<file path="src/rtl/rxf_fa_start_ctrl.sv">
// Per-carrier start sequencer for the RX-filter output path: arm on RX start,
// wait for the selected ADC Tclk edge, count an offset of PnClk2En strobes, then run.
module rxf_fa_start_ctrl #(
  parameter int NUM_FA  = 4,
  parameter int NUM_ADC = 6,
  parameter int SEL_W   = 3,
  parameter int OFS_W   = 8,
  parameter int CNT_W   = 16
) (
  input  logic                    clk,
  input  logic                    reset,
  input  logic                    iRxStart,
  input  logic                    iAbort,
  input  logic [NUM_ADC-1:0]      iTclk,
  input  logic                    iPnClk2En,
  input  logic [NUM_FA-1:0]       iFaEn,
  input  logic [NUM_FA*SEL_W-1:0] iAdcSel,
  input  logic [NUM_FA*OFS_W-1:0] iStartOfs,
  output logic [NUM_FA-1:0]       oFaDataEn,
  output logic [NUM_FA*CNT_W-1:0] oFaSampleCnt,
  output logic [NUM_FA*2-1:0]     oFaState,
  output logic                    oBusy,
  output logic                    oAllRun,
  output logic                    oRestart,
  output logic [NUM_FA-1:0]       oCfgErr
);

  localparam int                 SEL_SPAN  = 1 << SEL_W;
  localparam logic [SEL_W:0]     ADC_LIMIT = (SEL_W+1)'(NUM_ADC);
  localparam logic [OFS_W-1:0]   OFS_ONE   = 1;
  localparam logic [CNT_W-1:0]   CNT_ONE   = 1;

  typedef enum logic [1:0] {
    ST_IDLE      = 2'd0,
    ST_WAIT_TCLK = 2'd1,
    ST_WAIT_OFS  = 2'd2,
    ST_RUN       = 2'd3
  } fa_state_e;

  logic                    rx_start_q;
  logic [NUM_ADC-1:0]      tclk_q;
  logic                    start_edge;
  logic                    arm;
  logic [NUM_ADC-1:0]      tclk_edge;
  logic [SEL_SPAN-1:0]     tclk_edge_ext;
  logic [NUM_FA-1:0]       sel_legal;
  logic [NUM_FA-1:0]       active_q;
  logic [NUM_FA-1:0]       cfg_err_q;
  logic [NUM_FA*SEL_W-1:0] sel_q;
  logic [NUM_FA*OFS_W-1:0] ofs_q;
  logic [NUM_FA-1:0]       run_vec;
  logic [NUM_FA-1:0]       busy_vec;
  logic                    all_run;
  logic                    all_run_q;
  logic                    restart_q;

  assign start_edge    = iRxStart & ~rx_start_q;
  assign arm           = start_edge & ~iAbort;
  assign tclk_edge     = iTclk & ~tclk_q;
  // Widened so any select code indexes safely; illegal codes never reach WAIT_TCLK.
  assign tclk_edge_ext = SEL_SPAN'(tclk_edge);

  for (genvar gi = 0; gi < NUM_FA; gi++) begin : g_legal
    assign sel_legal[gi] = ({1'b0, iAdcSel[gi*SEL_W +: SEL_W]} < ADC_LIMIT);
  end

  always_ff @(posedge clk or posedge reset) begin
    if (reset) begin
      rx_start_q <= 1'b0;
      tclk_q     <= '0;
      all_run_q  <= 1'b0;
      restart_q  <= 1'b0;
      active_q   <= '0;
      cfg_err_q  <= '0;
      sel_q      <= '0;
      ofs_q      <= '0;
    end else begin
      rx_start_q <= iRxStart;
      tclk_q     <= iTclk;
      all_run_q  <= all_run;
      restart_q  <= arm & oBusy;
      if (arm) begin
        active_q  <= iFaEn & sel_legal;
        cfg_err_q <= iFaEn & ~sel_legal;
        sel_q     <= iAdcSel;
        ofs_q     <= iStartOfs;
      end
    end
  end

  for (genvar gi = 0; gi < NUM_FA; gi++) begin : g_fa
    fa_state_e        state_q, state_d;
    logic [OFS_W-1:0] ofs_cnt_q, ofs_cnt_d;
    logic [CNT_W-1:0] smp_q, smp_d;
    logic [SEL_W-1:0] sel;
    logic [OFS_W-1:0] ofs;
    logic             tclk_hit;

    assign sel      = sel_q[gi*SEL_W +: SEL_W];
    assign ofs      = ofs_q[gi*OFS_W +: OFS_W];
    assign tclk_hit = tclk_edge_ext[sel];

    always_ff @(posedge clk or posedge reset) begin
      if (reset) begin
        state_q   <= ST_IDLE;
        ofs_cnt_q <= '0;
        smp_q     <= '0;
      end else begin
        state_q   <= state_d;
        ofs_cnt_q <= ofs_cnt_d;
        smp_q     <= smp_d;
      end
    end

    // Abort outranks start; start outranks normal sequencing and uses live config.
    always_comb begin
      state_d   = state_q;
      ofs_cnt_d = ofs_cnt_q;
      smp_d     = smp_q;
      if (iAbort) begin
        state_d   = ST_IDLE;
        ofs_cnt_d = '0;
        smp_d     = '0;
      end else if (start_edge) begin
        state_d   = (iFaEn[gi] && sel_legal[gi]) ? ST_WAIT_TCLK : ST_IDLE;
        ofs_cnt_d = '0;
        smp_d     = '0;
      end else begin
        case (state_q)
          ST_WAIT_TCLK: begin
            if (tclk_hit) begin
              ofs_cnt_d = '0;
              state_d   = (ofs == '0) ? ST_RUN : ST_WAIT_OFS;
            end
          end
          ST_WAIT_OFS: begin
            if (iPnClk2En) begin
              if (ofs_cnt_q + OFS_ONE == ofs) state_d = ST_RUN;
              else                            ofs_cnt_d = ofs_cnt_q + OFS_ONE;
            end
          end
          ST_RUN: begin
            if (iPnClk2En && smp_q != '1) smp_d = smp_q + CNT_ONE;
          end
          default: ;
        endcase
      end
    end

    assign oFaState[gi*2 +: 2]         = state_q;
    assign oFaSampleCnt[gi*CNT_W +: CNT_W] = smp_q;
    assign run_vec[gi]                 = (state_q == ST_RUN);
    assign busy_vec[gi]                = (state_q != ST_IDLE);
  end

  assign all_run   = (|active_q) && ((run_vec & active_q) == active_q);
  assign oFaDataEn = run_vec;
  assign oBusy     = |busy_vec;
  assign oAllRun   = all_run & ~all_run_q;
  assign oRestart  = restart_q;
  assign oCfgErr   = cfg_err_q;

endmodule
</file>
<file path="config.mk">
export PLATFORM = asap7
export DESIGN_NAME = rxf_fa_start_ctrl
export DESIGN_NICKNAME = d
export VERILOG_FILES = /design/src/rtl/rxf_fa_start_ctrl.sv
export SDC_FILE = /design/constraint.sdc
export NUM_CORES = 1
export LEC_CHECK = 0
export BUFFER_PORTS_ARGS = -buffer_cell BUFx3_ASAP7_75t_R
export CORE_MARGIN = 0.5
export CORE_UTILIZATION = 35
export CORNER = BC
export DETAILED_ROUTE_END_ITERATION = 8
export PLACE_DENSITY_LB_ADDON = 0.2
export SETUP_SLACK_MARGIN = 40.0
export SYNTH_ARGS = -nofsm -noshare
export SYNTH_HDL_FRONTEND = slang
export SYNTH_SLANG_ARGS = --single-unit
</file>
<file path="constraint.sdc">
# times in ps, capacitances in fF
create_clock -name clk -period 960 [get_ports clk]
set_input_delay 144 -clock clk [delete_from_list [all_inputs] [get_ports clk]]
set_output_delay 144 -clock clk [all_outputs]
set_load 0.5 [all_outputs]
</file>
* Word level (Yosys, flattened, before mapping)
Index checks and enable logic that the tools add are counted.
W data, S select, Z words.
** Operators by class
- $add $sub $neg :: 8
- Multipliers :: 0
- Div/mod/pow operators :: 0
- $lt $le $gt $ge :: 8
- Eq/ne operators :: 37
- Shift-type cells :: 0
- Mux-type cells :: 80
- Bitwise operators :: 13
- Reductions and logical operators :: 43
** Operators with widths (count)
- $mux W16 :: 16
- $mux W8 :: 20
- $add A16 B1 Y16 const B :: 4
- $ne A16 B16 Y1 const B :: 4
- $ne A4 B4 Y1 const B :: 16
- $pmux W8 S2 :: 4
- $mux W2 :: 20
- $add A8 B1 Y8 const B :: 4
- $eq A8 B8 Y1 :: 4
- $logic_not A8 Y1 :: 4
- $reduce_and A4 Y1 :: 8
- $reduce_bool A3 Y1 :: 8
- $eq A2 B2 Y1 const B :: 8
- $lt A3 B4 Y1 const B :: 4
- $pmux W2 S2 :: 4
- $reduce_bool A4 Y1 :: 4
- $and A4 B4 Y4 :: 3
- $bmux W1 S3 :: 4
- $lt A3 B3 Y1 const B :: 4
- $mux W1 :: 12
- $logic_and A1 B1 Y1 :: 9
- $eq A2 B1 Y1 const B :: 4
- $reduce_and A2 Y1 :: 4
- $reduce_bool A2 Y1 :: 4
- 7 further kinds :: 13
** Word-level totals
- Register bits after elaboration :: 165
- Bits in latches :: 0
- RAM bits :: 0
- Bits in read-only memories :: 0
- Input port bits :: 59
- Output and inout port bits :: 83
- Logic and storage cells :: 209
- Memories kept :: 0

* Longest topological paths before layout
Gate-level depths: netlist (run 1).
- Word-level depth :: 8
- Gate-level depth with buffers :: 10
- Mapped depth without buffers :: 7

* Worst setup path after synthesis (run 1)
Ideal clock, no wire load.
- Path type :: input-to-reg
- From :: input iRxStart
- To :: register g_fa[3].ofs_cnt_q[0]
- Arrival :: 320.1 ps
- Required time :: 945.3 ps
- Slack :: 625.2 ps
- Stages :: 10
- Cell sequence :: AOI21x1 > BUFx2 > AND3x1 > BUFx2 > NAND2x1 > OA211x2 > AND2x4 > BUFx12f > NAND2x1 > OA21x2
** Between the ends
- Longest elaborated chain between the ends :: 3
- Elaborated cells on any way between the ends :: 8
- Those cells by class :: eq/ne (3); mux (2); bitwise (1); reduce/logical (2)
** RTL lines
- from (decl) :: RTL line 12 : input logic iRxStart,
- $and A1 B1 Y1 (*) :: RTL line 57 : assign start_edge = iRxStart & ~rx_start_q;
- $ne A4 B4 Y1 (no source line) (tied with other cells)
- $reduce_and A4 Y1 (no source line) or $mux W8 (tied branches)
- to (signal assigned) :: RTL line 110 : ofs_cnt_q <= ofs_cnt_d;
- to (decl) :: RTL line 93 : logic [OFS_W-1:0] ofs_cnt_q, ofs_cnt_d;
Every way passes the cells marked *; elsewhere a longest branch is shown, timed or not.
A chain may end at the register's enable or synchronous reset.

* Worst setup path in the final report (run 1)
- From :: register g_fa[2].state_q[1]
- To :: output oBusy
** Between the ends
- Longest elaborated chain between the ends :: 2
** RTL lines
- from (decl) :: RTL line 92 : fa_state_e state_q, state_d;
- from (signal assigned) :: RTL line 109 : state_q <= state_d;
- $reduce_bool A2 Y1 :: RTL line 153 : assign busy_vec[gi] = (state_q != ST_IDLE);
- $reduce_or A4 Y1 :: RTL line 158 : assign oBusy = |busy_vec;
- to (decl) :: RTL line 22 : output logic oBusy,
Every way passes these cells.

==> results of run 1 <==
[per-stage QoR]
stage                     power (µW)  util [%]  setup WS [ps]  hold WS (ps)
after floorplan                  339         -            506          40.2
after global placement           360      40.3            551          41.6
after detailed placement         361      40.3            551          41.9
after CTS                        615      41.6            574          42.1
after global routing             631      41.6            566          43.6
final                            610      41.6            575          42.0
[final timing paths]
check | slack, ps | cells after the start | endpoint
hold / removal | 42 | 1 | g_fa[2].smp_q[15]$_DFFE_PP0P_
setup / recovery | 575 | 4 | oBusy
max in group asynchronous | 746 | 3 | g_fa[0].ofs_cnt_q[1]$_DFFE_PP0P_
hold reg to reg | 42 | 1 | g_fa[2].smp_q[15]$_DFFE_PP0P_
setup reg to reg | 651 | 7 | g_fa[2].smp_q[10]$_DFFE_PP0P_
min in group asynchronous | 108 | 2 | g_fa[2].smp_q[6]$_DFFE_PP0P_
[synth_stat cells, types with 21 or more instances]
cell	number
OR2x2	39
NOR2x1	36
INVx1	120
OAI21x1	33
AND2x2	52
XNOR2x2	46
OR3x1	65
NAND2x1	82
BUFx2	43
DFFASRHQNx1	165
OR4x1	26
OA211x2	24
OR5x1	21
AND3x1	64
OA21x2	63
AO21x1	46
[area by class of cell]
| cell class | count | area, µm² | share of cell area, % |
|---|---|---|---|
| Multi-Input combinational cell | 699 | 73.6 | 43.0 |
| Clock buffer | 24 | 4.88 | 2.85 |
| Tie cell | 165 | 7.22 | 4.21 |
| Tap cell | 150 | 4.37 | 2.55 |
| Timing Repair Buffer | 144 | 12.7 | 7.39 |
| Clock inverter | 8 | 0.700 | 0.409 |
| Inverter | 120 | 5.28 | 3.08 |
| Sequential cell | 165 | 62.5 | 36.5 |
[kinds of logic (layout without fill, tap and decap cells)]
kind of cell              Yosys count  after routing  share of synthesized area, %
AOI/OAI and AO/OA                 215            215                          16.3
xor gates and xnor gates           62             62                          6.87
buffers and inverters             169            296                          6.33
DFF                               165            165                          43.1
other                               1            165                        0.0301
and+or+nand+nor                   422            422                          27.4
[report_power, final]
group | internal (µW) | switching (µW) | total, µW
logic | 70.8 | 65.1 | 136
registers | 198 | 22.5 | 220
clock network | 147 | 106 | 253
total | 416 | 193 | 610
[flip-flops by register name, indices dropped and copies added (netlist names)]
signal	cells
g_fa.state_q	8
oRestart	1
rx_start_q	1
active_q	4
oCfgErr	4
sel_q	12
ofs_q	32
tclk_q	6
g_fa.ofs_cnt_q	32
all_run_q	1
g_fa.smp_q	64
[metal layers]
layer / wire (µm) / GRT usage [%]
M6: 0 / 0
M4: 243 / 2.81
M7: 0 / 0
M5: 57 / 1.65
M2: 1310 / 20.6
M3: 1460 / 16.1
[critical path, cell delays in order, from the launching register on]
cell,delay (ps)
DFFASRHQNx1,63
INVx1,29
OR4x1,30
OR5x1,38
BUFx3,16
==> impl_results.html, run 1 <==
<table>
<tr><th>Metric</th><th>Value</th></tr>
<tr><th colspan="2">Clock network</th></tr>
<tr><td>Buffer levels on the longest clock path</td><td>2</td></tr>
<tr><td>Number of clock sinks seen by CTS</td><td>about 170</td></tr>
<tr><td>H-tree levels</td><td>4</td></tr>
<tr><td>Number of clock buffers inserted by TritonCTS</td><td>17</td></tr>
<tr><td>Clock latency reported for the late side of the worst-skew pair</td><td>~65 ps</td></tr>
<tr><td>Clock Pin Slew Worst Setup and Hold Paths</td><td>around 14 ps</td></tr>
<tr><td>CTS tree</td><td>done</td></tr>
<tr><td>Buffers inserted during post-CTS setup optimization</td><td>0</td></tr>
<tr><td>CTS-repair resized insts</td><td>0</td></tr>
<tr><td>Root Driver</td><td>BUFx4</td></tr>
<tr><td>Number of buffers inserted by hold repair at cts</td><td>0</td></tr>
<tr><th colspan="2">Run</th></tr>
<tr><td>Maximum Capacitance Violations</td><td>0</td></tr>
<tr><th colspan="2">Yosys</th></tr>
<tr><td>Dominant synthesized flop cell</td><td>DFFASRHQNx1</td></tr>
<tr><td>Share of the yosys chip area belonging to registers</td><td>between 40 and 50%</td></tr>
<tr><td>Synth async-reset ratio</td><td>100%</td></tr>
<tr><td>Biggest area contributors in the synthesized netlist</td><td>DFFASRHQNx1 (43%), XNOR2x2 (5.1%), NAND2x1 (4.9%), OA21x2 (4.4%), OR3x1 (3.9%)</td></tr>
<tr><td>Warnings, synthesis</td><td>1</td></tr>
<tr><td>Biggest area consumer among synthesized cells</td><td>DFFASRHQNx1</td></tr>
<tr><td>Count of unique library cells instantiated by Yosys</td><td>39</td></tr>
<tr><td>Area of the mapped netlist</td><td>~150 µm²</td></tr>
<tr><td>Synthesized area divided by synthesized cell count</td><td>roughly 0.14 µm²</td></tr>
<tr><td>Number of register bits inferred by synthesis</td><td>165</td></tr>
<tr><td>Area share of the leading cell type in the synthesized netlist</td><td>~43%</td></tr>
<tr><td>Synthesized instance count</td><td>~1000</td></tr>
<tr><th colspan="2">Timing</th></tr>
<tr><td>Slew margin rel.</td><td>between 20% and 30%</td></tr>
<tr><td>RSZ-0062 raised after global routing</td><td>no</td></tr>
<tr><td>Final count of negative-setup-slack endpoints</td><td>0</td></tr>
<tr><td>Clock Skew</td><td>4.85 ps</td></tr>
<tr><td>Number of slew-limit violations in the final report</td><td>0</td></tr>
<tr><td>Highest Clock Rate</td><td>2.60 GHz</td></tr>
<tr><td>Post-route minimum period</td><td>385 ps</td></tr>
<tr><td>Final period util</td><td>approximately two fifths</td></tr>
<tr><td>Final count of hold timing violations</td><td>0</td></tr>
<tr><td>Final TNS setup</td><td>0 ps</td></tr>
<tr><td>Transition time at the pin with the least slew margin</td><td>~250 ps</td></tr>
<tr><th colspan="2">Setup path</th></tr>
<tr><td>Origin of the worst setup path</td><td>g_fa[2].state_q[1]$_DFFE_PP0P_</td></tr>
<tr><td>Arrival @ worst endpoint</td><td>approximately 240 ps</td></tr>
<tr><td>Worst path required time</td><td>roughly 820 ps</td></tr>
<tr><td>Startpoint of the most critical register-to-register path</td><td>g_fa[2].smp_q[7]$_DFFE_PP0P_</td></tr>
<tr><td>Worst Setup End Kind</td><td>primary output</td></tr>
<tr><td>Biggest fanout along the worst timing path</td><td>7</td></tr>
<tr><td>Type of origin of the critical path</td><td>flop</td></tr>
<tr><td>Worst setup path category</td><td>reg -&gt; out</td></tr>
<tr><th colspan="2">Routing</th></tr>
<tr><td>Total vias in the final route</td><td>a little over 10000</td></tr>
<tr><td>Average detailed-routed wire length per instance</td><td>roughly 2.1 µm</td></tr>
<tr><td>DRT antenna net count</td><td>0</td></tr>
<tr><td>Iteration count of the initial detailed-routing pass</td><td>3</td></tr>
<tr><td>Via density per instance</td><td>roughly 7</td></tr>
<tr><td>Drt first-iter violations</td><td>between 100 and 150</td></tr>
<tr><td>Number of DRC violations after detailed routing</td><td>0</td></tr>
<tr><td>Final wirelength</td><td>about 3.1 mm</td></tr>
<tr><th colspan="2">Status</th></tr>
<tr><td>Result of the run</td><td>complete, no violations</td></tr>
<tr><th colspan="2">Global routing</th></tr>
<tr><td>First-pass GRT wire length</td><td>between 4 and 5 mm</td></tr>
<tr><td>Maximum number of pins on one net before global-route repair</td><td>85</td></tr>
<tr><td>Via count of the first global-routing pass</td><td>approximately 9600</td></tr>
<tr><td>GRT overflow</td><td>0</td></tr>
<tr><td>Total Routing Usage GR</td><td>under 10%</td></tr>
<tr><th colspan="2">Floorplan</th></tr>
<tr><td>Die area</td><td>457 µm²</td></tr>
<tr><td>Top Ports</td><td>around 140</td></tr>
<tr><td>Initial Util</td><td>between 30% and 40%</td></tr>
<tr><td>Die boundary width</td><td>about 21 µm</td></tr>
<tr><td>Vertical die dimension</td><td>approximately 21 µm</td></tr>
<tr><td>Core Rows</td><td>75</td></tr>
<tr><td>Area inside the core boundary</td><td>between 400 and 500 µm²</td></tr>
<tr><th colspan="2">Placement</th></tr>
<tr><td>Placed cell areas</td><td>around 170 µm²</td></tr>
<tr><td>Count of placed standard cells including taps</td><td>1443</td></tr>
<tr><td>GPL Wtd Cong</td><td>roughly 0.54</td></tr>
<tr><td>Count of input and output buffers</td><td>141</td></tr>
<tr><td>HPWL after detailed placement</td><td>roughly 2.2 mm</td></tr>
<tr><th colspan="2">Finish</th></tr>
<tr><td>Post-route design area</td><td>between 150 and 200 µm²</td></tr>
<tr><td>Non-filler instance count after layout</td><td>around 1500</td></tr>
<tr><td>Area added between synthesis and finish</td><td>17.9%</td></tr>
<tr><td>Fraction of final layout cells sized beyond drive strength 1</td><td>32.3%</td></tr>
<tr><td>Commonest cells after routing, fill and taps aside</td><td>DFFASRHQNx1 (165), TIEHIx1 (165), BUFx3 (143), INVx1 (119), NAND2x1 (82)</td></tr>
<tr><td>Number of filler instances in the final layout</td><td>between 2000 and 2500</td></tr>
<tr><td>Ant. Diodes</td><td>0</td></tr>
<tr><td>Final nets</td><td>1371</td></tr>
<tr><th colspan="2">Hold path</th></tr>
<tr><td>Hold Path Class</td><td>reg -&gt; reg</td></tr>
<tr><td>Start point of the worst hold path</td><td>g_fa[2].smp_q[15]$_DFFE_PP0P_</td></tr>
<tr><th colspan="2">Pwr</th></tr>
<tr><td>Highest ir drop seen on vdd</td><td>1.25 mV</td></tr>
<tr><td>Total power density per cell area</td><td>between 3000 and 4000 nW/µm²</td></tr>
<tr><td>Pleak</td><td>0.0910 µW</td></tr>
</table>
(Power assumes the default switching activity.)
==> inputs of run 2 (changes only) <==
--- a/config.mk
+++ b/config.mk
@@ -5,6 +5,7 @@
 export SDC_FILE = /design/constraint.sdc
 export NUM_CORES = 1
 export LEC_CHECK = 0
+export ABC_AREA = 1
 export BUFFER_PORTS_ARGS = -buffer_cell BUFx3_ASAP7_75t_R
 export CORE_MARGIN = 0.5
 export CORE_UTILIZATION = 35
==> constraint.sdc (replaced) <==
# times in ps, capacitances in fF
create_clock -name clk -period 320 [get_ports clk]
set_input_delay 48 -clock clk [delete_from_list [all_inputs] [get_ports clk]]
set_output_delay 48 -clock clk [all_outputs]
set_load 0.5 [all_outputs]
==> impl_results.html, run 2 <==
<table>
<tr><th>Metric</th><th>Value</th></tr>
<tr><th colspan="2">Setup path</th></tr>
<tr><td>Biggest fanout along the worst timing path</td><td>4 (-3)</td></tr>
<tr><td>Highest-delay cell along the critical path</td><td>DFFASRHQNx1</td></tr>
<tr><td>Arrival @ worst endpoint</td><td>222 ps (-19 ps)</td></tr>
<tr><td>Worst path required time</td><td>272 ps (-544 ps)</td></tr>
<tr><td>Type of origin of the critical path</td><td>flop</td></tr>
<tr><td>Worst-path cell chain</td><td>INVx1, AO21x1, AND5x1, AND2x2, BUFx3</td></tr>
<tr><td>Peak per-stage delay on the critical path</td><td>50 ps (-13 ps)</td></tr>
<tr><td>Worst Setup End Kind</td><td>primary output</td></tr>
<tr><td>Worst setup path category</td><td>reg -&gt; out</td></tr>
<tr><th colspan="2">Yosys</th></tr>
<tr><td>Dominant synthesized flop cell</td><td>DFFASRHQNx1</td></tr>
<tr><td>Number of register bits inferred by synthesis</td><td>165 (unchanged)</td></tr>
<tr><td>Synthesized instance count</td><td>1308 (+26%)</td></tr>
<tr><td>Top cells by instance count after synthesis</td><td>NAND2x1 (217), INVx1 (206), DFFASRHQNx1 (165)</td></tr>
<tr><td>Synthesized area divided by synthesized cell count</td><td>0.130 µm² (-7.8%)</td></tr>
<tr><td>Synth async-reset ratio</td><td>100% (unchanged)</td></tr>
<tr><td>Share of the yosys chip area belonging to registers</td><td>36.9% (-6.2 points)</td></tr>
<tr><td>Count of unique library cells instantiated by Yosys</td><td>37 (-5.1%)</td></tr>
<tr><td>Count leader, synth</td><td>NAND2x1</td></tr>
<tr><td>Area of the mapped netlist</td><td>169 µm² (+17%)</td></tr>
<tr><td>Biggest area contributors in the synthesized netlist</td><td>DFFASRHQNx1 (37%), NAND2x1 (11%), OAI21x1 (6.5%), NOR2x1 (5.9%), XOR2x2 (5.6%)</td></tr>
<tr><td>Area share of the leading cell type in the synthesized netlist</td><td>36.9% (-6.2 points)</td></tr>
<tr><td>Biggest area consumer among synthesized cells</td><td>DFFASRHQNx1</td></tr>
<tr><td>Warnings, synthesis</td><td>1 (unchanged)</td></tr>
<tr><th colspan="2">Routing</th></tr>
<tr><td>Drt first-iter violations</td><td>246 (+73%)</td></tr>
<tr><td>Final wirelength</td><td>3.70 mm (+20%)</td></tr>
<tr><td>Iteration count of the initial detailed-routing pass</td><td>4 (+1)</td></tr>
<tr><td>Average detailed-routed wire length per instance</td><td>1.97 µm (-5.3%)</td></tr>
<tr><td>Total vias in the final route</td><td>12276 (+19%)</td></tr>
<tr><td>DRT antenna net count</td><td>0 (unchanged)</td></tr>
<tr><td>Via density per instance</td><td>6.55 (-6.1%)</td></tr>
<tr><td>Number of DRC violations after detailed routing</td><td>0 (unchanged)</td></tr>
<tr><th colspan="2">Finish</th></tr>
<tr><td>Largest register by flop count</td><td>g_fa.smp_q</td></tr>
<tr><td>Most common cell after layout, fill and taps aside</td><td>NAND2x1</td></tr>
<tr><td>Final nets</td><td>1759 (+28%)</td></tr>
<tr><td>Number of flip-flops in the largest register</td><td>64 (unchanged)</td></tr>
<tr><td>Ant. Diodes</td><td>0 (unchanged)</td></tr>
<tr><td>Fraction of final layout cells sized beyond drive strength 1</td><td>25.2% (-7.1 points)</td></tr>
<tr><td>Area added between synthesis and finish</td><td>22.0%</td></tr>
<tr><td>Registers with the most flip-flops</td><td>g_fa.smp_q (64), g_fa.ofs_cnt_q (32), ofs_q (32)</td></tr>
<tr><td>Non-filler instance count after layout</td><td>1875 (+27%)</td></tr>
<tr><td>Commonest cells after routing, fill and taps aside</td><td>NAND2x1 (216), INVx1 (204), BUFx3 (170), DFFASRHQNx1 (165), TIEHIx1 (165)</td></tr>
<tr><td>Number of filler instances in the final layout</td><td>2511 (+21%)</td></tr>
<tr><th colspan="2">Timing</th></tr>
<tr><td>Post-route minimum period</td><td>around 270 ps</td></tr>
<tr><td>Transition time at the pin with the least slew margin</td><td>112 ps (-134 ps)</td></tr>
<tr><td>Clock Skew</td><td>18.0 ps (+13.1 ps)</td></tr>
<tr><td>Highest Clock Rate</td><td>about 3.7 GHz</td></tr>
<tr><td>RSZ-0062 raised after global routing</td><td>no</td></tr>
<tr><td>Final period util</td><td>around 84%</td></tr>
<tr><td>Slew margin rel.</td><td>65.1% (+42 points)</td></tr>
<tr><td>Final TNS setup</td><td>0 ps (unchanged)</td></tr>
<tr><td>Number of slew-limit violations in the final report</td><td>0 (unchanged)</td></tr>
<tr><td>Final count of negative-setup-slack endpoints</td><td>0 (unchanged)</td></tr>
<tr><td>Final count of hold timing violations</td><td>0 (unchanged)</td></tr>
<tr><th colspan="2">Clock network</th></tr>
<tr><td>Root Driver</td><td>BUFx8</td></tr>
<tr><td>Clock Pin Slew Worst Setup and Hold Paths</td><td>11 ps (-2 ps)</td></tr>
<tr><td>Clock latency reported for the late side of the worst-skew pair</td><td>73 ps (+7 ps)</td></tr>
<tr><td>CTS tree</td><td>done</td></tr>
<tr><td>Number of clock sinks seen by CTS</td><td>165 (unchanged)</td></tr>
<tr><td>Buffer levels on the longest clock path</td><td>2 (unchanged)</td></tr>
<tr><td>H-tree levels</td><td>4 (unchanged)</td></tr>
<tr><td>Number of clock buffers inserted by TritonCTS</td><td>17 (unchanged)</td></tr>
<tr><th colspan="2">Pwr</th></tr>
<tr><td>Total power density per cell area</td><td>10100 nW/µm² (+180%)</td></tr>
<tr><td>Highest ir drop seen on vdd</td><td>5.73 mV (+360%)</td></tr>
<tr><td>Pleak</td><td>0.111 µW (+22%)</td></tr>
<tr><th colspan="2">Run</th></tr>
<tr><td>Maximum Capacitance Violations</td><td>0 (unchanged)</td></tr>
<tr><th colspan="2">Floorplan</th></tr>
<tr><td>Core Rows</td><td>81 (+8.0%)</td></tr>
<tr><td>Die area</td><td>529 µm² (+16%)</td></tr>
<tr><td>Vertical die dimension</td><td>23.0 µm (+7.6%)</td></tr>
<tr><td>Initial Util</td><td>35.3% (about the same)</td></tr>
<tr><td>Die boundary width</td><td>23.0 µm (+7.6%)</td></tr>
<tr><td>Area inside the core boundary</td><td>479 µm² (+17%)</td></tr>
<tr><td>Top Ports</td><td>142 (unchanged)</td></tr>
<tr><th colspan="2">Placement</th></tr>
<tr><td>HPWL after detailed placement</td><td>2.79 mm (+26%)</td></tr>
<tr><td>Count of placed standard cells including taps</td><td>1759 (+22%)</td></tr>
<tr><td>GPL Wtd Cong</td><td>0.539 (-0.41%)</td></tr>
<tr><td>Count of input and output buffers</td><td>141 (unchanged)</td></tr>
<tr><th colspan="2">Status</th></tr>
<tr><td>Result of the run</td><td>complete, no violations</td></tr>
<tr><th colspan="2">Hold path</th></tr>
<tr><td>Hold Path Class</td><td>in -&gt; reg</td></tr>
<tr><th colspan="2">Global routing</th></tr>
<tr><td>Via count of the first global-routing pass</td><td>11396 (+19%)</td></tr>
<tr><td>Total Routing Usage GR</td><td>8.70% (+0.32 points)</td></tr>
<tr><td>Maximum number of pins on one net before global-route repair</td><td>46 (-46%)</td></tr>
<tr><td>First-pass GRT wire length</td><td>5.82 mm (+19%)</td></tr>
<tr><td>GRT overflow</td><td>0 (unchanged)</td></tr>
</table>
## run 2: cell types whose count changed after synthesis, moves of 44 or more
| cell | previous run | this run |
|---|---|---|
| AOI21x1 | 19 | 71 |
| OR3x1 | 65 | 1 |
| OAI21x1 | 33 | 95 |
| XNOR2x2 | 46 | 2 |
| XOR2x2 | 14 | 59 |
| NOR2x1 | 36 | 114 |
| OA21x2 | 63 | 16 |
| INVx1 | 120 | 206 |
| NAND2x1 | 82 | 217 |
## run 2: per-stage QoR
step	total power, µW	hold slack [ps]	worst slack (ps)	cell area [µm²]	util, %
after floorplan	1010	37.0	74.1	177	-
after global placement	1100	38.2	49.2	193	40.2
after detailed placement	1100	38.0	45.5	193	40.2
after CTS	2080	0.358	40.8	202	42.1
after global routing	2170	0.210	40.4	207	43.1
final	2100	3.25	50.5	207	43.1
## run 2: kinds of logic (layout without fill, tap and decap cells)
group / count (synthesis) / in the layout / synth area share (%)
AOI/OAI and AO/OA: 278 / 278 / 17.6
xor gates and xnor gates: 63 / 63 / 5.98
and+or+nand+nor: 548 / 548 / 32.1
DFF: 165 / 165 / 36.9
buffers and inverters: 253 / 494 / 7.44
other: 1 / 165 / 0.0258
## run 2: final timing paths
| kind | cells after the start | start | slack, ps | end |
|---|---|---|---|---|
| max | 5 | g_fa[2].state_q[1]$_DFFE_PP0P_ | 50 | oAllRun |
| min | 3 | iStartOfs[5] | 3 | ofs_q[5]$_DFFE_PP0P_ |
| max reg2reg | 11 | g_fa[2].ofs_cnt_q[0]$_DFFE_PP0P_ | 51 | g_fa[2].ofs_cnt_q[4]$_DFFE_PP0P_ |
| min reg2reg | 1 | g_fa[0].smp_q[9]$_DFFE_PP0P_ | 39 | g_fa[0].smp_q[9]$_DFFE_PP0P_ |
| max in group asynchronous | 4 | reset | 226 | g_fa[1].ofs_cnt_q[0]$_DFFE_PP0P_ |
| min in group asynchronous | 3 | reset | 5 | g_fa[1].smp_q[4]$_DFFE_PP0P_ |
## run 2: area by class of cell
cell class	count	area [µm²]	area share [%]
Multi-Input combinational cell	889	94.3	45.6
Clock inverter	9	0.744	0.360
Clock buffer	23	6.59	3.19
Tap cell	162	4.72	2.28
Tie cell	165	7.22	3.49
Sequential cell	165	62.5	30.3
Timing Repair Buffer	242	20.7	10.0
Inverter	220	9.93	4.80
## run 2: timing repair
action / 4_1_cts / 5_1_grt
resized for setup: 0 / 1
hold buffers: 27 / 37
hold endpoints to repair: 22 / 39
setup buffers: 0 / 20
setup endpoints to repair: 0 / 37
## run 2: metal layers
metal,wire length [µm],vias up,global-route usage [%]
M1,-,4773,-
M2,1540,6908,20.4
M3,1820,517,17.2
M4,248,78,2.78
M5,92,0,2.36
M6,0,0,0
M7,0,-,0
## run 2: critical path, delay by kind of cell, from the launching register on
family | cells | cell delay (ps)
DFF | 1 | 50
and+or+nand+nor | 2 | 48
AOI/OAI and AO/OA | 1 | 17
buffers and inverters | 2 | 33
## run 2: power breakdown
part,switching (µW),internal [µW]
Clock,361,610
Combinational,296,218
Sequential,47.6,564
==> inputs of run 3 (changes only) <==
==> constraint.sdc (replaced) <==
# times in ps, capacitances in fF
create_clock -name clk -period 252 [get_ports clk]
set_input_delay 37.8 -clock clk [delete_from_list [all_inputs] [get_ports clk]]
set_output_delay 37.8 -clock clk [all_outputs]
set_load 0.5 [all_outputs]
==> impl_results.html, run 3 (synthesis results as in run 2) <==
<table>
<tr><th>Metric</th><th>Value</th></tr>
<tr><th colspan="2">Finish</th></tr>
<tr><td>Final core utilization</td><td>47.3% (+4.2 points)</td></tr>
<tr><td>Number of flip-flops in the largest register</td><td>64 (unchanged)</td></tr>
<tr><td>Fraction of final layout cells sized beyond drive strength 1</td><td>35.4% (+10 points)</td></tr>
<tr><td>Final nets</td><td>1908 (+8.5%)</td></tr>
<tr><td>Area added between synthesis and finish</td><td>33.9%</td></tr>
<tr><td>Most common cell after layout, fill and taps aside</td><td>BUFx3</td></tr>
<tr><td>Commonest cells after routing, fill and taps aside</td><td>BUFx3 (274), INVx1 (195), NAND2x1 (168), DFFASRHQNx1 (165), TIEHIx1 (165)</td></tr>
<tr><td>Registers with the most flip-flops</td><td>g_fa.smp_q (64), g_fa.ofs_cnt_q (32), ofs_q (32)</td></tr>
<tr><td>Ant. Diodes</td><td>0 (unchanged)</td></tr>
<tr><td>Multi-input gate area in the final layout</td><td>99.7 µm² (+5.7%)</td></tr>
<tr><td>Number of filler instances in the final layout</td><td>2441 (-2.8%)</td></tr>
<tr><td>Largest register by flop count</td><td>g_fa.smp_q</td></tr>
<tr><td>Sequential standard cell area</td><td>62.5 µm² (unchanged)</td></tr>
<tr><th colspan="2">Clock network</th></tr>
<tr><td>Clock latency reported for the late side of the worst-skew pair</td><td>62 ps (-11 ps)</td></tr>
<tr><td>Number of clock buffers inserted by TritonCTS</td><td>17 (unchanged)</td></tr>
<tr><td>CTS tree</td><td>done</td></tr>
<tr><td>Root Driver</td><td>BUFx8</td></tr>
<tr><td>Buffer levels on the longest clock path</td><td>2 (unchanged)</td></tr>
<tr><td>H-tree levels</td><td>4 (unchanged)</td></tr>
<tr><td>Number of clock sinks seen by CTS</td><td>165 (unchanged)</td></tr>
<tr><td>Clock Pin Slew Worst Setup and Hold Paths</td><td>11 ps (about the same)</td></tr>
<tr><th colspan="2">Setup path</th></tr>
<tr><td>Worst Setup End Kind</td><td>flop</td></tr>
<tr><td>Worst path required time</td><td>296 ps (+24 ps)</td></tr>
<tr><td>Cell repeated most along the worst path</td><td>NAND2x1</td></tr>
<tr><td>R2r endpoint</td><td>g_fa[2].ofs_cnt_q[5]$_DFFE_PP0P_</td></tr>
<tr><td>Origin of the worst setup path</td><td>g_fa[2].ofs_cnt_q[1]$_DFFE_PP0P_</td></tr>
<tr><td>Peak per-stage delay on the critical path</td><td>49 ps (-2 ps)</td></tr>
<tr><td>Highest-delay cell along the critical path</td><td>DFFASRHQNx1</td></tr>
<tr><td>Destination of the critical timing path</td><td>g_fa[2].ofs_cnt_q[5]$_DFFE_PP0P_</td></tr>
<tr><td>Startpoint of the most critical register-to-register path</td><td>g_fa[2].ofs_cnt_q[1]$_DFFE_PP0P_</td></tr>
<tr><td>Type of origin of the critical path</td><td>flop</td></tr>
<tr><td>Slack of the worst reg-to-reg path</td><td>12 ps (-39 ps)</td></tr>
<tr><td>Arrival @ worst endpoint</td><td>285 ps (+63 ps)</td></tr>
<tr><td>Worst setup path category</td><td>reg -&gt; reg</td></tr>
<tr><td>Cells on worst reg2reg path</td><td>12 (+1)</td></tr>
<tr><td>Biggest fanout along the worst timing path</td><td>6 (+2)</td></tr>
<tr><td>Worst-path cell chain</td><td>NOR2x2, NAND2x1, OAI21x1, BUFx3, NAND3x1, NAND2x1, NAND3x1, OAI21x1, AOI21x1, BUFx6f, NAND2x2, NAND2x1</td></tr>
<tr><th colspan="2">Floorplan</th></tr>
<tr><td>Area inside the core boundary</td><td>479 µm² (unchanged)</td></tr>
<tr><td>Initial Util</td><td>35.3% (unchanged)</td></tr>
<tr><td>Die boundary width</td><td>23.0 µm (unchanged)</td></tr>
<tr><td>Die area</td><td>529 µm² (unchanged)</td></tr>
<tr><td>Vertical die dimension</td><td>23.0 µm (unchanged)</td></tr>
<tr><td>Top Ports</td><td>142 (unchanged)</td></tr>
<tr><td>Core Rows</td><td>81 (unchanged)</td></tr>
<tr><th colspan="2">Timing</th></tr>
<tr><td>Final count of negative-setup-slack endpoints</td><td>0 (unchanged)</td></tr>
<tr><td>Post-route minimum period</td><td>240 ps</td></tr>
<tr><td>Clock Skew</td><td>5.47 ps (-12.5 ps)</td></tr>
<tr><td>Final count of hold timing violations</td><td>0 (unchanged)</td></tr>
<tr><td>Transition time at the pin with the least slew margin</td><td>140 ps (+27.9 ps)</td></tr>
<tr><td>Slew margin rel.</td><td>56.4% (-8.7 points)</td></tr>
<tr><td>RSZ-0062 raised after global routing</td><td>yes</td></tr>
<tr><td>Final period util</td><td>a little over nine tenths</td></tr>
<tr><td>Number of slew-limit violations in the final report</td><td>0 (unchanged)</td></tr>
<tr><td>Highest Clock Rate</td><td>approximately 4.2 GHz</td></tr>
<tr><td>Final TNS setup</td><td>0 ps (unchanged)</td></tr>
<tr><th colspan="2">Pwr</th></tr>
<tr><td>Highest ir drop seen on vdd</td><td>8.46 mV (+48%)</td></tr>
<tr><td>Pleak</td><td>0.137 µW (+24%)</td></tr>
<tr><td>Total power density per cell area</td><td>12000 nW/µm² (+19%)</td></tr>
<tr><th colspan="2">Global routing</th></tr>
<tr><td>Maximum number of pins on one net before global-route repair</td><td>68 (+48%)</td></tr>
<tr><td>GRT overflow</td><td>0 (unchanged)</td></tr>
<tr><td>Via count of the first global-routing pass</td><td>12313 (+8.0%)</td></tr>
<tr><td>Total Routing Usage GR</td><td>9.05% (+0.34 points)</td></tr>
<tr><td>First-pass GRT wire length</td><td>6.11 mm (+5.0%)</td></tr>
<tr><th colspan="2">Routing</th></tr>
<tr><td>Final wirelength</td><td>3.78 mm (+2.2%)</td></tr>
<tr><td>Average detailed-routed wire length per instance</td><td>1.87 µm (-5.3%)</td></tr>
<tr><td>Number of DRC violations after detailed routing</td><td>0 (unchanged)</td></tr>
<tr><td>Wire length on M3</td><td>1.91 mm (+4.8%)</td></tr>
<tr><td>DRT antenna net count</td><td>0 (unchanged)</td></tr>
<tr><td>Wire length the detailed router placed on M2</td><td>1.52 mm (-0.85%)</td></tr>
<tr><td>Total vias in the final route</td><td>12840 (+4.6%)</td></tr>
<tr><td>Iteration count of the initial detailed-routing pass</td><td>4 (unchanged)</td></tr>
<tr><td>M4 Routed Length</td><td>278 µm (+12%)</td></tr>
<tr><td>Drt first-iter violations</td><td>178 (-28%)</td></tr>
<tr><td>Via density per instance</td><td>6.35 (-3.1%)</td></tr>
<tr><th colspan="2">Status</th></tr>
<tr><td>Result of the run</td><td>complete, no violations</td></tr>
<tr><th colspan="2">Hold path</th></tr>
<tr><td>Hold Path Class</td><td>in -&gt; reg</td></tr>
<tr><th colspan="2">Placement</th></tr>
<tr><td>GPL Wtd Cong</td><td>0.548 (+1.8%)</td></tr>
<tr><td>HPWL after detailed placement</td><td>2.81 mm (+0.37%)</td></tr>
<tr><td>Count of input and output buffers</td><td>141 (unchanged)</td></tr>
<tr><th colspan="2">Run</th></tr>
<tr><td>Maximum Capacitance Violations</td><td>0 (unchanged)</td></tr>
</table>
[run 3: power by group]
group | switching (µW) | internal, µW
clock network | 457 | 742
registers | 54.8 | 717
logic | 418 | 338
total | 930 | 1800
[run 3: repair_timing]
item,in CTS,in global routing
hold endpoints to repair,70,0
pin swaps,108,69
setup endpoints to repair,100,102
cloned,1,0
hold buffers,83,0
setup buffers,85,19
resized for setup,58,24
[run 3: metal layers]
metal	up-vias	share of wire (%)	track usage, %
M5	0	1.8	2.34
M3	488	50	18.3
M1	5058	-	-
M4	65	7.3	2.31
M2	7229	40	21.3
M6	0	0	0
M7	-	0	0
[run 3: cell type report]
cell class / count / share of cell area [%]
Clock inverter: 9 / 0.347
Inverter: 220 / 4.48
Timing Repair Buffer: 391 / 15.6
Tie cell: 165 / 3.18
Clock buffer: 22 / 2.80
Multi-Input combinational cell: 889 / 43.9
Sequential cell: 165 / 27.6
Tap cell: 162 / 2.08
[run 3: critical path, delay by kind of cell, from the launching register on]
| kind | cells | cell delay [ps] |
|---|---|---|
| flops | 1 | 49 |
| buf+inv | 2 | 35 |
| compound gates | 3 | 36 |
| simple gates | 7 | 99 |
[run 3: worst min-delay path by stage]
stage                                            start                            to  slack [ps]  cells past startpoint
final                                         iFaEn[2]       active_q[2]$_DFFE_PP0P_           8                      3
after global routing                      iStartOfs[3]          ofs_q[3]$_DFFE_PP0P_           2                      4
after CTS                                 iStartOfs[3]          ofs_q[3]$_DFFE_PP0P_           2                      4
after detailed placement                      iTclk[5]           tclk_q[5]$_DFF_PP0_          39                      1
after global placement    g_fa[0].smp_q[8]$_DFFE_PP0P_  g_fa[0].smp_q[8]$_DFFE_PP0P_          39                      1
after floorplan                               iRxStart          rx_start_q$_DFF_PP0_          28                      0
[run 3: per-stage QoR]
stage                     std cells  total power [µW]  setup slack [ps]  area [µm²]  hold WS (ps)
after floorplan                1472              1290              8.60         179          27.8
after global placement         1804              1430              1.96         200          38.5
after detailed placement       1804              1430             0.556         200          38.7
after CTS                      2004              2750              10.6         224          2.08
after global routing           2023              2820              2.91         227          1.74
final                          2023              2730              11.7         227          7.91
